$ cat config.mk
export PLATFORM = asap7
export DESIGN_NAME = usb_rx_control
export DESIGN_NICKNAME = d
export VERILOG_FILES = /design/src/rtl/usb_rx_control.sv
export SDC_FILE = /design/constraint.sdc
export NUM_CORES = 1
export LEC_CHECK = 0
export ABC_AREA = 1
export BUFFER_PORTS_ARGS = -buffer_cell BUFx4_ASAP7_75t_R
export CAP_MARGIN = 20
export CORE_MARGIN = 2
export CORE_UTILIZATION = 45
export CORNER = TC
export DETAILED_ROUTE_END_ITERATION = 8
export GPL_ROUTABILITY_DRIVEN = 0
export PLACE_DENSITY = 0.79
export SLEW_MARGIN = 40
export SYNTH_ARGS = -nofsm -noshare
export SYNTH_HDL_FRONTEND = slang
export SYNTH_SLANG_ARGS = --single-unit
export TNS_END_PERCENT = 100
$ cat constraint.sdc
# times in ps, capacitances in fF
create_clock -name clk -period 560 [get_ports clk]
set_input_delay 28 -clock clk [delete_from_list [all_inputs] [get_ports clk]]
set_output_delay 28 -clock clk [all_outputs]
set_load 2 [all_outputs]
$ cat src/rtl/usb_rx_control.sv
// Receive control FSM for the USB full-speed receiver: checks SYNC/PID,
// strobes payload bytes into the RX FIFO and qualifies the EOP.
module usb_rx_control #(
  parameter logic [7:0] SYNC_BYTE = 8'h80,
  parameter int         MAX_BYTES = 64,
  parameter int         CNT_BITS  = 7
) (
  input  logic                clk,
  input  logic                n_rst,
  input  logic                d_edge,
  input  logic                eop,
  input  logic                shift_enable,
  input  logic                byte_received,
  input  logic [7:0]          rcv_data,
  input  logic                fifo_full,
  output logic                rcving,
  output logic                w_enable,
  output logic                r_error,
  output logic [3:0]          pid,
  output logic                packet_done,
  output logic [CNT_BITS-1:0] byte_count
);

  typedef enum logic [3:0] {
    IDLE, SYNC_WAIT, SYNC_CHK, PID_WAIT, PID_CHK,
    DATA_WAIT, STORE, EOP2, DONE, ERR, EOP_IDLE
  } state_t;

  state_t state, state_d;
  logic   byte_received_q;
  logic   byte_rise, se0_bit, pid_ok, store_ok;

  assign byte_rise = byte_received & ~byte_received_q;
  assign se0_bit   = shift_enable & eop;
  assign pid_ok    = (rcv_data[7:4] == ~rcv_data[3:0]);
  assign store_ok  = ~fifo_full && (byte_count != CNT_BITS'(MAX_BYTES));

  // NOTE: state_d gets a default before the case so no path leaves it unassigned (no latch).
  always_comb begin
    state_d = state;
    case (state)
      IDLE:      if (d_edge) state_d = SYNC_WAIT;
      SYNC_WAIT: if (byte_rise) state_d = SYNC_CHK;
                 else if (se0_bit) state_d = ERR;
      SYNC_CHK:  state_d = (rcv_data == SYNC_BYTE) ? PID_WAIT : ERR;
      PID_WAIT:  if (byte_rise) state_d = PID_CHK;
                 else if (se0_bit) state_d = ERR;
      PID_CHK:   state_d = pid_ok ? DATA_WAIT : ERR;
      // A byte completing in the same cycle as SE0 takes priority; EOP is re-checked later.
      DATA_WAIT: if (byte_rise) state_d = STORE;
                 else if (se0_bit) state_d = byte_received ? EOP2 : ERR;
      STORE:     state_d = store_ok ? DATA_WAIT : ERR;
      EOP2:      if (shift_enable) state_d = eop ? DONE : ERR;
      DONE,
      ERR:       state_d = EOP_IDLE;
      EOP_IDLE:  if (d_edge && !eop) state_d = IDLE;
      default:   state_d = IDLE;
    endcase
  end

  // Outputs are registered from the upcoming state so they line up with it.
  // NOTE: all state and output flops use non-blocking assignments to avoid update-order races.
  always_ff @(posedge clk or negedge n_rst) begin
    if (!n_rst) begin
      state           <= IDLE;
      byte_received_q <= 1'b0;
      rcving          <= 1'b0;
      w_enable        <= 1'b0;
      r_error         <= 1'b0;
      pid             <= 4'h0;
      packet_done     <= 1'b0;
      byte_count      <= '0;
    end else begin
      state           <= state_d;
      byte_received_q <= byte_received;
      rcving          <= state_d inside {SYNC_WAIT, SYNC_CHK, PID_WAIT, PID_CHK,
                                         DATA_WAIT, STORE, EOP2};
      w_enable        <= (state == STORE) && (state_d == DATA_WAIT);
      packet_done     <= (state_d == DONE);

      if (state == IDLE && state_d == SYNC_WAIT) r_error <= 1'b0;
      else if (state_d == ERR)                   r_error <= 1'b1;

      if (state == PID_CHK && state_d == DATA_WAIT) begin
        pid        <= rcv_data[3:0];
        byte_count <= '0;
      end else if (state == STORE && state_d == DATA_WAIT) begin
        byte_count <= byte_count + 1'b1;
      end
    end
  end

endmodule
== Word level (Yosys, flattened, before mapping) ==
Cells that the tools add are included.
Storage, ports and cells
  register bits after elaboration: 20
  input port bits: 15
  output and inout port bits: 15
Operators by class
  $add $sub $neg: 1
  equality and inequality tests: 22
  mux-type cells: 18
  bitwise operators: 5
  reduce and logical (&&, ||, !) cells: 11
Operators by type and width (number)
  2-to-1 mux 4 bit: 12
  one-hot mux 4 bit (10 select lines): 1
  equality test 4 x 3 -> 1 bit (second input constant): 8
  equality test 4 bit (second input constant): 5
  equality test 4 x 2 -> 1 bit (second input constant): 4
  2-to-1 mux 7 bit: 2
  equality test 4 x 1 -> 1 bit (second input constant): 2
  equality test 8 bit (second input constant): 1
  adder 7 x 1 -> 7 bit (second input constant): 1
  inequality test 7 bit (second input constant): 1
  nonzero test 7 bit: 1
  logical AND 1 bit: 5
  equality test 4 bit: 1
  logical NOT 4 bit: 1
  inverter 4 bit: 1
  nonzero test 2 bit: 2
  2-to-1 mux 1 bit: 3
  AND 1 bit: 2
  inverter 1 bit: 2
  OR reduction 2 bit: 1
  logical NOT 1 bit: 1

== Longest topological paths before layout ==
Gate-level depths: netlist of run 1.
  depth in word-level cells: 8
  gate-level depth with buffers: 10

== Least setup slack after synthesis of run 1 ==
Ideal clock, no wire load.
  kind: flip-flop to flip-flop
  start point: register state[3]
  end point: register byte_count[4]
  arrival time: 245.7 ps
  slack: 293.4 ps
  cell stages (with the launch flop): 10
  path buffers: 1
  cell sequence: DFFASRHQNx1 INVx3 NOR2x2 NAND2x2 INVx2 NAND3x2 BUFx6f INVx4 OR3x1 NAND2x2
Between the ends
  word-level cells in the longest chain between the ends: 6
  elaborated cells between the ends (all ways): 26
  those cells by class: 11 x eq/ne; 10 x mux; 5 x reduce/logical
Ends and longest elaborated chain
  start, declared: line 29  | state_t state, state_d;
  start signal, assigned: line 74  | state <= state_d;
  equality test 4 bit, or another cell as far along: line 41  | case (state)
  OR reduction 2 bit, or another cell as far along: line 41
  one-hot mux 4 bit (10 select lines): line 41
  equality test 4 x 3 -> 1 bit: line 84, 87
  logical AND 1 bit, on equally long branches: line 84, 87
  2-to-1 mux 7 bit or nonzero test 2 bit (tied branches)
  end signal, assigned: line 88  | byte_count <= byte_count + 1'b1;
  end, declared: line 21  | output logic [CNT_BITS-1:0] byte_count
Several ways; a longest one is shown, not always the timed one.
A chain may end at the register's enable or synchronous reset.

== Worst setup path in the final report of run 1 ==
  start point: register state[1]
  end point: register packet_done
Between the ends
  word-level cells in the longest chain between the ends: 4
  elaborated cells between the ends (all ways): 22
  those cells by class: 11 x eq/ne; 9 x mux; 2 x reduce/logical
Ends and longest elaborated chain
  equality test 4 bit: line 41
  OR reduction 2 bit: line 41
  one-hot mux 4 bit (10 select lines) (*): line 41
  net state_d[0]: line 29
  equality test 4 bit (*): line 79  | packet_done <= (state_d == DONE);
  end signal, assigned: line 79
  end, declared: line 20  | output logic packet_done,
Mark *: on every way through the listed nets, which the timed path passes. The rest lies on a longest branch.

==> results.txt, run 1 <==
The library cell used most frequently in the layout, excluding fill and tap cells, is BUFx4. Pin placement for this block handled 30 I/O pins. The share of power burned in the clock network is 10.2%.

The DRC violation count after routing came out at 0. The count of antenna-violating nets left after detailed routing came out at 0. The clock passes through at most 2 buffers. The number of diodes added for antenna fixing came out at 0. The total number of vias is 1,500. The timing startpoint of the critical path is state[1]$_DFF_PN0_. Once placement finished, the instance area stood at 27.7 µm². Setup repair after global routing left no endpoint under its margin. The count of endpoints failing hold in the final timing report is 0. Setup violations remaining at the end of the flow were counted as 0. The floorplan core area came out at 47.7 µm². Clock-pin slew was measured on the worst setup and hold paths at 37 ps.

The overflow left after global routing is 0. The category of the most critical setup path is flip-flop to flip-flop. The average wire per standard cell came out at 1.44 µm. The number of vias per cell came out at 5.43. The first-pass GRT wire length is 691 µm.

The worst-case clock skew came out at 4.28 ps. The final total power came out at 0.201 mW. The register bit total from synthesis is 20. At the pin with the least slew margin, the transition time is 143 ps. At the worst endpoint, the arrival time is 334 ps. The area of the die is 124 µm². The CTS tree is built. Along the worst path, the maximum fanout reaches 9.

The initial DRC count is 22. The count of cell types in the netlist is 33. The async set-reset flop share out of synthesis is 100%. The starting density of the core came out at 47.9%.

The total of cells resized after clock tree synthesis came out at 0. The top cell types in the final layout, fill and taps aside, are BUFx4 (29), INVx1 (21), DFFASRHQNx1 (20), TIEHIx1 (20), NAND2x1 (18). The worst setup path is launched from a flip-flop. Cells with a size suffix above 1 make up 38.1% of the layout. The maximum achievable frequency is 3330 MHz. The total net switching power came out at 0.0975 mW. The largest net degree at the start of global routing came out at 21. The number of sinks on the clock net came out at 20. The average cell area after synthesis came out at 0.134 µm². The leakage power summed over all cells is 23.0 nW.

The number of maximum-capacitance constraint violations came out at 0. The count of TritonRoute iterations in the first routing pass is 3. For the worst setup path, the data required time is 594 ps. The most used flip-flop cell after synthesis is DFFASRHQNx1.

Of the total power, registers draw 31.9%. The relative area change from synthesis to final layout is 24.0%. The startpoint identified for the worst hold timing path is rcv_data[1]. The max-slew violation count is 0. The cell-internal power is 0.104 mW.

The fraction of power consumed by combinational cells came out at 57.9%. The worst hold path belongs to the class input pin to flip-flop. The die boundary width came out at 11.1 µm. The number of instances in the synthesized netlist is 171. The net switching share of the total power is 48.4%. The final setup TNS came out at 0 ps.

The total wire length after detailed routing came out at 398 µm. The post-synthesis instance area is 22.9 µm². The via count of the first global-routing pass came to 1,514.

Headroom to the max-slew limit came out at 55.3%. The cell at the root of the clock tree is BUFx2. For this run, the post-layout net count is 242. The power per standard cell area is 7100 mW/mm². The combined global-route utilization of all metal layers came out at 4.29%.

In this run the number of H-tree levels came out at 1. The total number of placement rows came out at 25. The sequential fraction of the synthesis area came out at 33.1%.

The startpoint identified for the worst register-to-register timing path is state[1]$_DFF_PN0_. The die height came out at 11.1 µm. The number of port buffers is 29.

The clock latency on the worst-skew pair is 49 ps. The worst IR drop on VDD came out at 1.64 mV. The clock period minus final worst setup slack came out at 300 ps. The detailed placer's ending HPWL is 338 µm.

The flow ran to the end, and the final reports show no timing, DRC or antenna violations. The final cell area excluding filler cells is 28.4 µm². The endpoint kind of the worst setup timing path is a flip-flop. For this run, the number of Yosys warnings is 1. The number of buffers added for setup after CTS is 0.

The ratio of final minimum period to clock period came out at 53.6%. In this run, CTS created clock tree buffers numbering 3. For this run, the share of the core covered by cells in the final layout is 59.5%. The post-cts hold buffer count came out at 4.
through the flow:
step | hold slack (ps) | std cells | setup WS [ps]
final | 3.10 | 276 | 260
after floorplan | 6.84 | 190 | 293
after global routing | 0.695 | 276 | 249
after CTS | 1.91 | 275 | 259
after detailed placement | 39.2 | 267 | 267
after global placement | 39.2 | 267 | 268
final timing paths:
kind                                        endpoint  slack [ps]  cells after the start
min in group asynchronous           rcving$_DFF_PN0_          20                      3
hold reg to reg                  r_error$_DFFE_PN0P_          56                      1
setup / recovery               packet_done$_DFF_PN0_         260                      8
hold / removal                    pid[1]$_DFFE_PN0P_           3                      2
max in group asynchronous  byte_count[1]$_DFFE_PN0P_         514                      3
setup reg to reg               packet_done$_DFF_PN0_         260                      8
flip-flops by register name, indices dropped and copies added, names as in the netlist:
register and cells:
rcving 1, r_error 1, state 4, w_enable 1, byte_count 7, byte_received_q 1
packet_done 1, pid 4
synth_stat cells, drive strengths merged (2+ instances only):
master | number | area (µm²)
INV | 34 | 1.87
NAND2 | 26 | 2.74
AND3 | 6 | 0.539
XNOR2 | 4 | 0.671
NOR3 | 3 | 0.612
DFFASRHQN | 20 | 7.58
AND2 | 9 | 1.02
NAND3 | 3 | 0.744
BUF | 2 | 0.408
OAI21 | 7 | 0.816
AOI21 | 9 | 1.05
OR3 | 8 | 0.700
AO21 | 7 | 0.612
OA21 | 3 | 0.306
NOR2 | 24 | 2.51
layer usage:
layer,part of all wire [%],vias to the layer above,global-route usage (%),routed length [µm]
M1,-,612,-,-
M2,34,790,8.77,137
M3,48,80,8.28,193
M4,13,18,2.40,50
M5,4.0,0,1.50,16
M6,0,0,0,0
M7,0,-,0,0
final cells by class:
type	instances	area, µm²
inverter	34	1.87
multi-input combinational	114	13.0
clock inverter	1	0.0729
sequential	20	7.58
tie	20	0.875
fill	252	19.4
clock buffer	3	0.219
tap	50	1.46
timing repair buffer	34	3.32
critical path, stage by stage (launching register included):
cell and delay (ps):
DFFASRHQNx1 121, NAND2x2 40, NOR2x2 23, OAI21x1 18
OAI21x1 19, NOR2x2 18, INVx4 10, NOR2x2 12
AND2x4 20
power by group through the flow:
stage                     registers [mW]  logic [mW]  clock network, mW
after floorplan                   0.0593       0.106                  0
after detailed placement          0.0657       0.117                  0
final                             0.0644       0.117             0.0205
after global routing              0.0654       0.123             0.0223
after global placement            0.0656       0.117                  0
after CTS                         0.0644       0.118             0.0210
cells by family after synthesis:
group / count (synthesis) / synth area share (%)
xor+xnor: 5 / 3.63
buf+inv: 36 / 9.94
compound gates: 28 / 13.6
flops: 20 / 33.1
simple gates: 81 / 39.6
other cells: 1 / 0.191
No activity file was read; power rests on OpenSTA's default activity.
==> run 2, diff against run 1 <==
Clock period 560 ps to 310 ps, I/O delays scaled along.
==> results.txt, run 2 (synthesis gave the netlist of run 1 again) <==
The starting density of the core came out at 47.9% (unchanged). In the final layout, the registers with the most flip-flops are byte_count (7), pid (4), state (4). The number of buffers added for setup after CTS came to 0 (unchanged). The ratio of final minimum period to clock period is 91.4% (+38 points). The transition time of the tightest slew-check pin is 88.8 ps (-54.3 ps).

The clock period minus final worst setup slack came out at 283 ps (-16.5 ps). The worst IR drop on VDD is 2.97 mV (+81%). The count of buffer and inverter cells on the critical path came to 2 (+1). The final setup violation count is 0 (unchanged). The final critical-path setup slack came to 26.6 ps (-233 ps).

The setup slack after placement came to 35.9 ps (-231 ps). The max-slew violation count is 0 (unchanged). The via count of the first global-routing pass came out at 1,498 (-1.1%). In the layout the commonest cells are BUFx4 (29), INVx1 (21), DFFASRHQNx1 (20), TIEHIx1 (20), NAND2x1 (18). The type of the tightest min-delay check is input pin to flip-flop. The overflow left after global routing is 0 (unchanged). The average wire per standard cell came out at 1.53 µm (+6.4%). The relative area change from synthesis to final layout is 25.7%. The area of the die is 124 µm² (unchanged). The number of sinks on the clock net came out at 20 (unchanged). For this design, the slowest cell found on the critical path is DFFASRHQNx1. The area used by multi-input combinational logic came to 13.0 µm² (unchanged). The total of cells resized after clock tree synthesis came out at 0 (unchanged). The first-pass GRT wire length is 703 µm (+1.7%). The total wire length after detailed routing is 431 µm (+8.3%).

STA classifies the critical path endpoint as a flip-flop. The clock buffer count from CTS came out at 3 (unchanged). The final total power came out at 0.371 mW (+84%). The kind of cell with the highest combined delay along the critical path is simple AND/OR/NAND/NOR gates. The initial DRC count was 46 (+110%). The flow ran to the end, and the final reports show no timing, DRC or antenna violations. The post-cts hold buffer count is 8 (+4).

The number of port buffers was 29 (unchanged). The final setup TNS came to 0 ps (unchanged). The maximum level of the CTS H-tree came to 1 (unchanged). The category of the most critical setup path is flip-flop to flip-flop. The flip-flop count of the largest register after layout is 7 (unchanged). The clock transition at the register clock pins on the worst setup and hold paths after CTS came out at 39 ps (+2 ps). STA classifies the critical path startpoint as a flip-flop. The count of endpoints failing hold in the final timing report is 0 (unchanged).

The CTS tree is built. The proportion of layout cells with a drive suffix above 1 is 39.4% (+1.3 points). The combined global-route utilization of all metal layers came out at 4.39% (+0.099 points). The worst-case clock skew came out at 4.54 ps (+0.262 ps). The delay of the slowest cell on the worst path came out at 88 ps (-34 ps). The final-layout fill cell count is 272 (+7.9%). Setup repair after global routing left no endpoint under its margin. The tree is rooted in a BUFx2. The register name with the most flops is byte_count.

The final non-filler cell total was 281 (+1.8%). The relative slew slack is 72.3% (+17 points). The placed instance count came to 269 (+0.75%).

The required time of the critical path came to 342 ps (-252 ps). The die height came out at 11.1 µm (unchanged). The count of TritonRoute iterations in the first routing pass came out at 2 (-1).

The total number of vias was 1,552 (+3.5%). The arrival time of data at the critical path endpoint came out at 316 ps (-18 ps). The count of antenna-violating nets left after detailed routing is 0 (unchanged).

The largest net degree at the start of global routing is 21 (unchanged). The leakage power summed over all cells is 23.4 nW (+1.8%). The total number of placement rows is 25 (unchanged).

The number of buffers between clock root and the deepest sink came out at 2 (unchanged). The number of maximum-capacitance constraint violations is 0 (unchanged). The signal on the critical path passes through NOR2x2 > NAND2x2 > INVx2 > NAND3x2 > NAND2x1 > INVx2 > NAND2x1 > NAND2x2.

The DRC violation count after routing was 0 (unchanged). The I/O pin count is 30 (unchanged). The die boundary width came out at 11.1 µm (unchanged).

The flip-flop and latch area is 7.58 µm² (unchanged). The floorplan core area was 47.7 µm² (unchanged). The final core utilization is 60.3% (+0.82 points). Leaving out fill and tap cells, the most frequent cell in the layout is BUFx4. The clock latency on the worst-skew pair is 48 ps (about the same). The power per standard cell area is 12,900 mW/mm² (+81%). The layout net count is 247 (+2.1%). The detailed placer's ending HPWL came to 356 µm (+5.2%). The maximum fanout along the worst path came out at 11 (+2). The number of diodes added for antenna fixing is 0 (unchanged). The maximum achievable frequency is 3530 MHz (+5.8%). The number of vias per cell is 5.52 (+1.6%).
==> run 2: changes by cell type in the layout (fill, tap and decap cells not counted), sizes merged <==
cell	delta
BUF	+5
==> run 2: final timing paths <==
kind,cells past startpoint,slack (ps),to,from
setup reg to reg,8,27,byte_count[4]$_DFFE_PN0P_,state[2]$_DFF_PN0_
min in group asynchronous,3,8,state[2]$_DFF_PN0_,n_rst
setup / recovery,8,27,byte_count[4]$_DFFE_PN0P_,state[2]$_DFF_PN0_
hold reg to reg,1,55,r_error$_DFFE_PN0P_,r_error$_DFFE_PN0P_
max in group asynchronous,3,276,byte_count[1]$_DFFE_PN0P_,n_rst
hold / removal,3,5,byte_received_q$_DFF_PN0_,byte_received
==> run 2: worst register-to-register path, stage delays in order, from the launching register on <==
cell and delay (ps):
DFFASRHQNx1 88, NOR2x2 30, NAND2x2 20, INVx2 15, NAND3x2 39, NAND2x1 28, INVx2 19, NAND2x1 15
NAND2x2 13
==> run 2: metrics by stage <==
stage / hold slack, ps / cell area [µm²]
finish: 4.88 / 28.8
global route: 4.30 / 28.8
CTS: 4.33 / 28.8
detailed placement: 27.0 / 27.9
global placement: 26.9 / 27.9
floorplan: -5.66 / 23.7
==> run 2: routing by layer <==
metal	up-vias	routed length (µm)	part of all wire [%]	GRT usage, %
M1	621	-	-	-
M2	828	155	36	8.84
M3	85	215	50	8.92
M4	18	44	10	2.17
M5	0	15	3.5	1.37
M6	0	0	0	0
M7	-	0	0	0
==> run 2: cell type report <==
type / count / share of cell area (%)
Sequential cell: 20 / 26.3
Clock buffer: 3 / 0.760
Clock inverter: 1 / 0.253
Multi-Input combinational cell: 114 / 45.1
Tap cell: 50 / 5.07
Tie cell: 20 / 3.04
Timing Repair Buffer: 39 / 12.9
Inverter: 34 / 6.48
==> run 2: power breakdown <==
| part | internal (mW) | leakage, nW | switching [mW] |
|---|---|---|---|
| registers | 0.0837 | 3.22 | 0.0188 |
| clock network | 0.0114 | 0.281 | 0.0262 |
| logic | 0.0971 | 19.9 | 0.133 |
| total | 0.192 | 23.4 | 0.178 |
==> run 3, diff against run 2 <==
Settings changed: ABC_AREA 1 to not set, CORE_MARGIN 2 to 3, PLACE_DENSITY 0.79 to 0.8.
==> results.txt, run 3 <==
Ranked by flip-flop count, first place goes to byte_count. The flip-flop and latch area is 7.58 µm² (unchanged). The count of endpoints failing hold in the final timing report is 0 (unchanged).

The count of antenna-violating nets left after detailed routing came out at 0 (unchanged). The count of TritonRoute iterations in the first routing pass was 2 (unchanged). The combined global-route utilization of all metal layers is 3.40% (-0.99 points). The detailed placer's ending HPWL came out at 352 µm (-1.1%).

The die boundary width came out at 12.4 µm (+12%). The number of instances in the synthesized netlist was 135 (-21%). The signal on the critical path passes through OR2x2 > OR3x1 > OR4x2 > OR3x2 > OAI21x1 > AND3x2. The number of buffers between clock root and the deepest sink came out at 2 (unchanged). The setup slack after placement is 22.1 ps (-13.8 ps). The via count of the first global-routing pass was 1,420 (-5.2%). The die height came to 12.4 µm (+12%). The worst IR drop on VDD is 4.11 mV (+38%). Leaving out fill and tap cells, the most frequent cells in the layout are BUFx4 (29), INVx1 (23), DFFASRHQNx1 (20), TIEHIx1 (20), BUFx2 (11). The clock buffer count from CTS came out at 3 (unchanged). The clock transition at the register clock pins on the worst setup and hold paths after CTS is 38 ps (about the same). The ratio of final minimum period to clock period is 95.6% (+4.2 points). The starting density of the core came out at 49.0% (+1.1 points). The placed instance count came out at 229 (-15%). The maximum level of the CTS H-tree came to 1 (unchanged). The required time of the critical path came out at 342 ps (about the same). The max-slew violation count was 0 (unchanged). The number of sinks on the clock net is 20 (unchanged). Yosys attributes the largest share of cell area to DFFASRHQNx1 (41%), INVx1 (5.4%), AND2x2 (4.7%). The number of maximum-capacitance constraint violations is 0 (unchanged). The flip-flop count of the largest register after layout is 7 (unchanged). The total wire length after detailed routing is 426 µm (-1.2%).

The clock period minus final worst setup slack is 296 ps (+12.9 ps). The final non-filler cell total is 241 (-14%). The count of cell types in the netlist came out at 38 (+15%). The area of the die is 154 µm² (+24%). The final setup violation count was 0 (unchanged).

The cell at the root of the clock tree is BUFx2. The total number of vias is 1,426 (-8.1%). The maximum achievable frequency came to 3380 MHz (-4.3%).

Setup repair after global routing left no endpoint under its margin. The final total power came to 0.305 mW (-18%). By count the netlist is led by INVx1 (23), DFFASRHQNx1 (20), AND2x2 (10). The area used by multi-input combinational logic came out at 9.32 µm² (-28%). The final core utilization is 64.9% (+4.6 points). The relative slew slack came out at 73.5% (+1.3 points). The register bit total from synthesis is 20 (unchanged). The total placed instance area came out at 23.7 µm² (-15%). STA classifies the critical path startpoint as a flip-flop. The layout net count is 213 (-14%). The average cell area after synthesis was 0.137 µm² (+2.6%). The final critical-path setup slack came to 13.7 ps (-12.9 ps). The worst setup path is of the flip-flop to flip-flop kind. The arrival time of data at the critical path endpoint is 329 ps (+13 ps). The final setup TNS was 0 ps (unchanged). Leaving out fill and tap cells, the most frequent cell in the layout is BUFx4. The type of the tightest min-delay check is input pin to async pin. The I/O pin count is 30 (unchanged).

The cell type with the highest aggregate area in the netlist is DFFASRHQNx1. The leakage power summed over all cells came out at 18.7 nW (-20%). TritonCTS built the clock tree. Among all cell types in the netlist, the one instantiated most often is INVx1.

The endpoint kind of the worst setup timing path is a flip-flop. The relative area change from synthesis to final layout came out at 32.4%. The overflow left after global routing came out at 0 (unchanged). The number of port buffers is 29 (unchanged). The total number of placement rows came to 22 (-12%). The largest net degree at the start of global routing came out at 21 (unchanged). The transition time of the tightest slew-check pin came out at 84.7 ps (-4.12 ps). The average wire per standard cell came out at 1.77 µm (+15%). The clock latency on the worst-skew pair is 48 ps (about the same). The flow ran to the end, and the final reports show no timing, DRC or antenna violations. The sequential fraction of the synthesis area is 40.9% (+7.8 points). The final-layout fill cell count is 200 (-26%). The floorplan core area is 37.8 µm² (-21%). The largest registers in the layout are byte_count (7), pid (4), state (4). The async set-reset flop share out of synthesis came out at 100% (unchanged). The DRC violation count after routing came to 0 (unchanged). The proportion of netlist area held by the largest area contributor came out at 40.9% (+7.8 points). The number of vias per cell is 5.92 (+7.1%). The initial DRC count came out at 22 (-52%). The number of warnings issued by yosys is 1 (unchanged). On the critical path, the stage with the largest delay is an instance of DFFASRHQNx1. The internal reg-to-reg setup slack is 14 ps (-13 ps). The worst-case clock skew came out at 4.35 ps (-0.194 ps). The first-pass GRT wire length is 674 µm (-4.1%). The final hold slack was 8.02 ps (+3.15 ps). The prevailing post-synth register cell is DFFASRHQNx1. The post-synthesis instance area was 18.5 µm² (-19%). The power per standard cell area is 12,400 mW/mm² (-3.4%).

The maximum fanout along the worst path came out at 4 (-7). The number of buffers added for setup after CTS is 0 (unchanged). The proportion of layout cells with a drive suffix above 1 is 43.7% (+4.3 points). The final cell area excluding filler cells came to 24.6 µm² (-15%). The number of diodes added for antenna fixing came to 0 (unchanged). The delay of the slowest cell on the worst path came out at 68 ps (-19 ps).
## run 3: cell types whose count changed after synthesis, moves of 3 or more
cell,change
NAND2x1,-14
NOR2x1,-10
AOI21x1,-8
NAND2x2,-7
NOR2x2,-7
AND2x2,+5
OAI21x1,-5
AND4x2,+4
INVx2,-4
AO21x1,-3
AO32x1,+3
INVx3,-3
INVx4,-3
OR4x2,+3
## run 3: kinds of logic (layout without fill, tap and decap cells)
family / Yosys count / count (layout) / synth area share, %
DFF: 20 / 20 / 40.9
AOI/OAI and AO/OA: 24 / 24 / 15.6
buffers and inverters: 29 / 72 / 8.65
xor gates and xnor gates: 6 / 6 / 5.35
and+or+nand+nor: 55 / 55 / 29.2
other: 1 / 20 / 0.236
## run 3: area by class of cell
type | count | area share, %
inverters | 25 | 4.63
clock buffers | 3 | 0.891
well taps | 44 | 5.23
flip-flops and latches | 20 | 30.9
clock inverters | 1 | 0.297
repair buffers | 43 | 16.6
multi-input cells | 85 | 37.9
tie cells | 20 | 3.56
## run 3: worst paths after layout
check,endpoint,depth (start not counted),from
worst max register to register,byte_count[6]$_DFFE_PN0P_,6,state[2]$_DFF_PN0_
min in group clk,byte_received_q$_DFF_PN0_,3,byte_received
worst min register to register,r_error$_DFFE_PN0P_,1,r_error$_DFFE_PN0P_
worst max-delay path,byte_count[6]$_DFFE_PN0P_,6,state[2]$_DFF_PN0_
max in group asynchronous,state[1]$_DFF_PN0_,3,n_rst
worst min-delay path,r_error$_DFFE_PN0P_,3,n_rst
## run 3: repair_timing
item | CTS | global route
hold buffers | 8 | 0
resized for setup | 0 | 0
endpoints found under the hold margin | 25 | 0
## run 3: worst max-delay path, delay by kind of cell (launching register included)
kind             cells  cell delay, ps
AO/OA/AOI/OAI        1              15
flip-flops           1              68
AND/OR/NAND/NOR      5             197
## run 3: per-layer routing
metal	routed length [µm]	vias up	share of wire [%]	global-route usage [%]
M7	0	-	0	0
M6	0	0	0	0
M5	21	0	4.9	1.12
M4	74	17	17	2.82
M3	202	91	47	6.74
M2	127	760	30	6.02
M1	-	558	-	-
## run 3: where the power goes
part / switching [mW] / leakage (nW) / internal [mW]
registers: 0.0154 / 3.33 / 0.0867
clock network: 0.0249 / 0.281 / 0.0114
logic: 0.0811 / 15.1 / 0.0859
total: 0.121 / 18.7 / 0.184
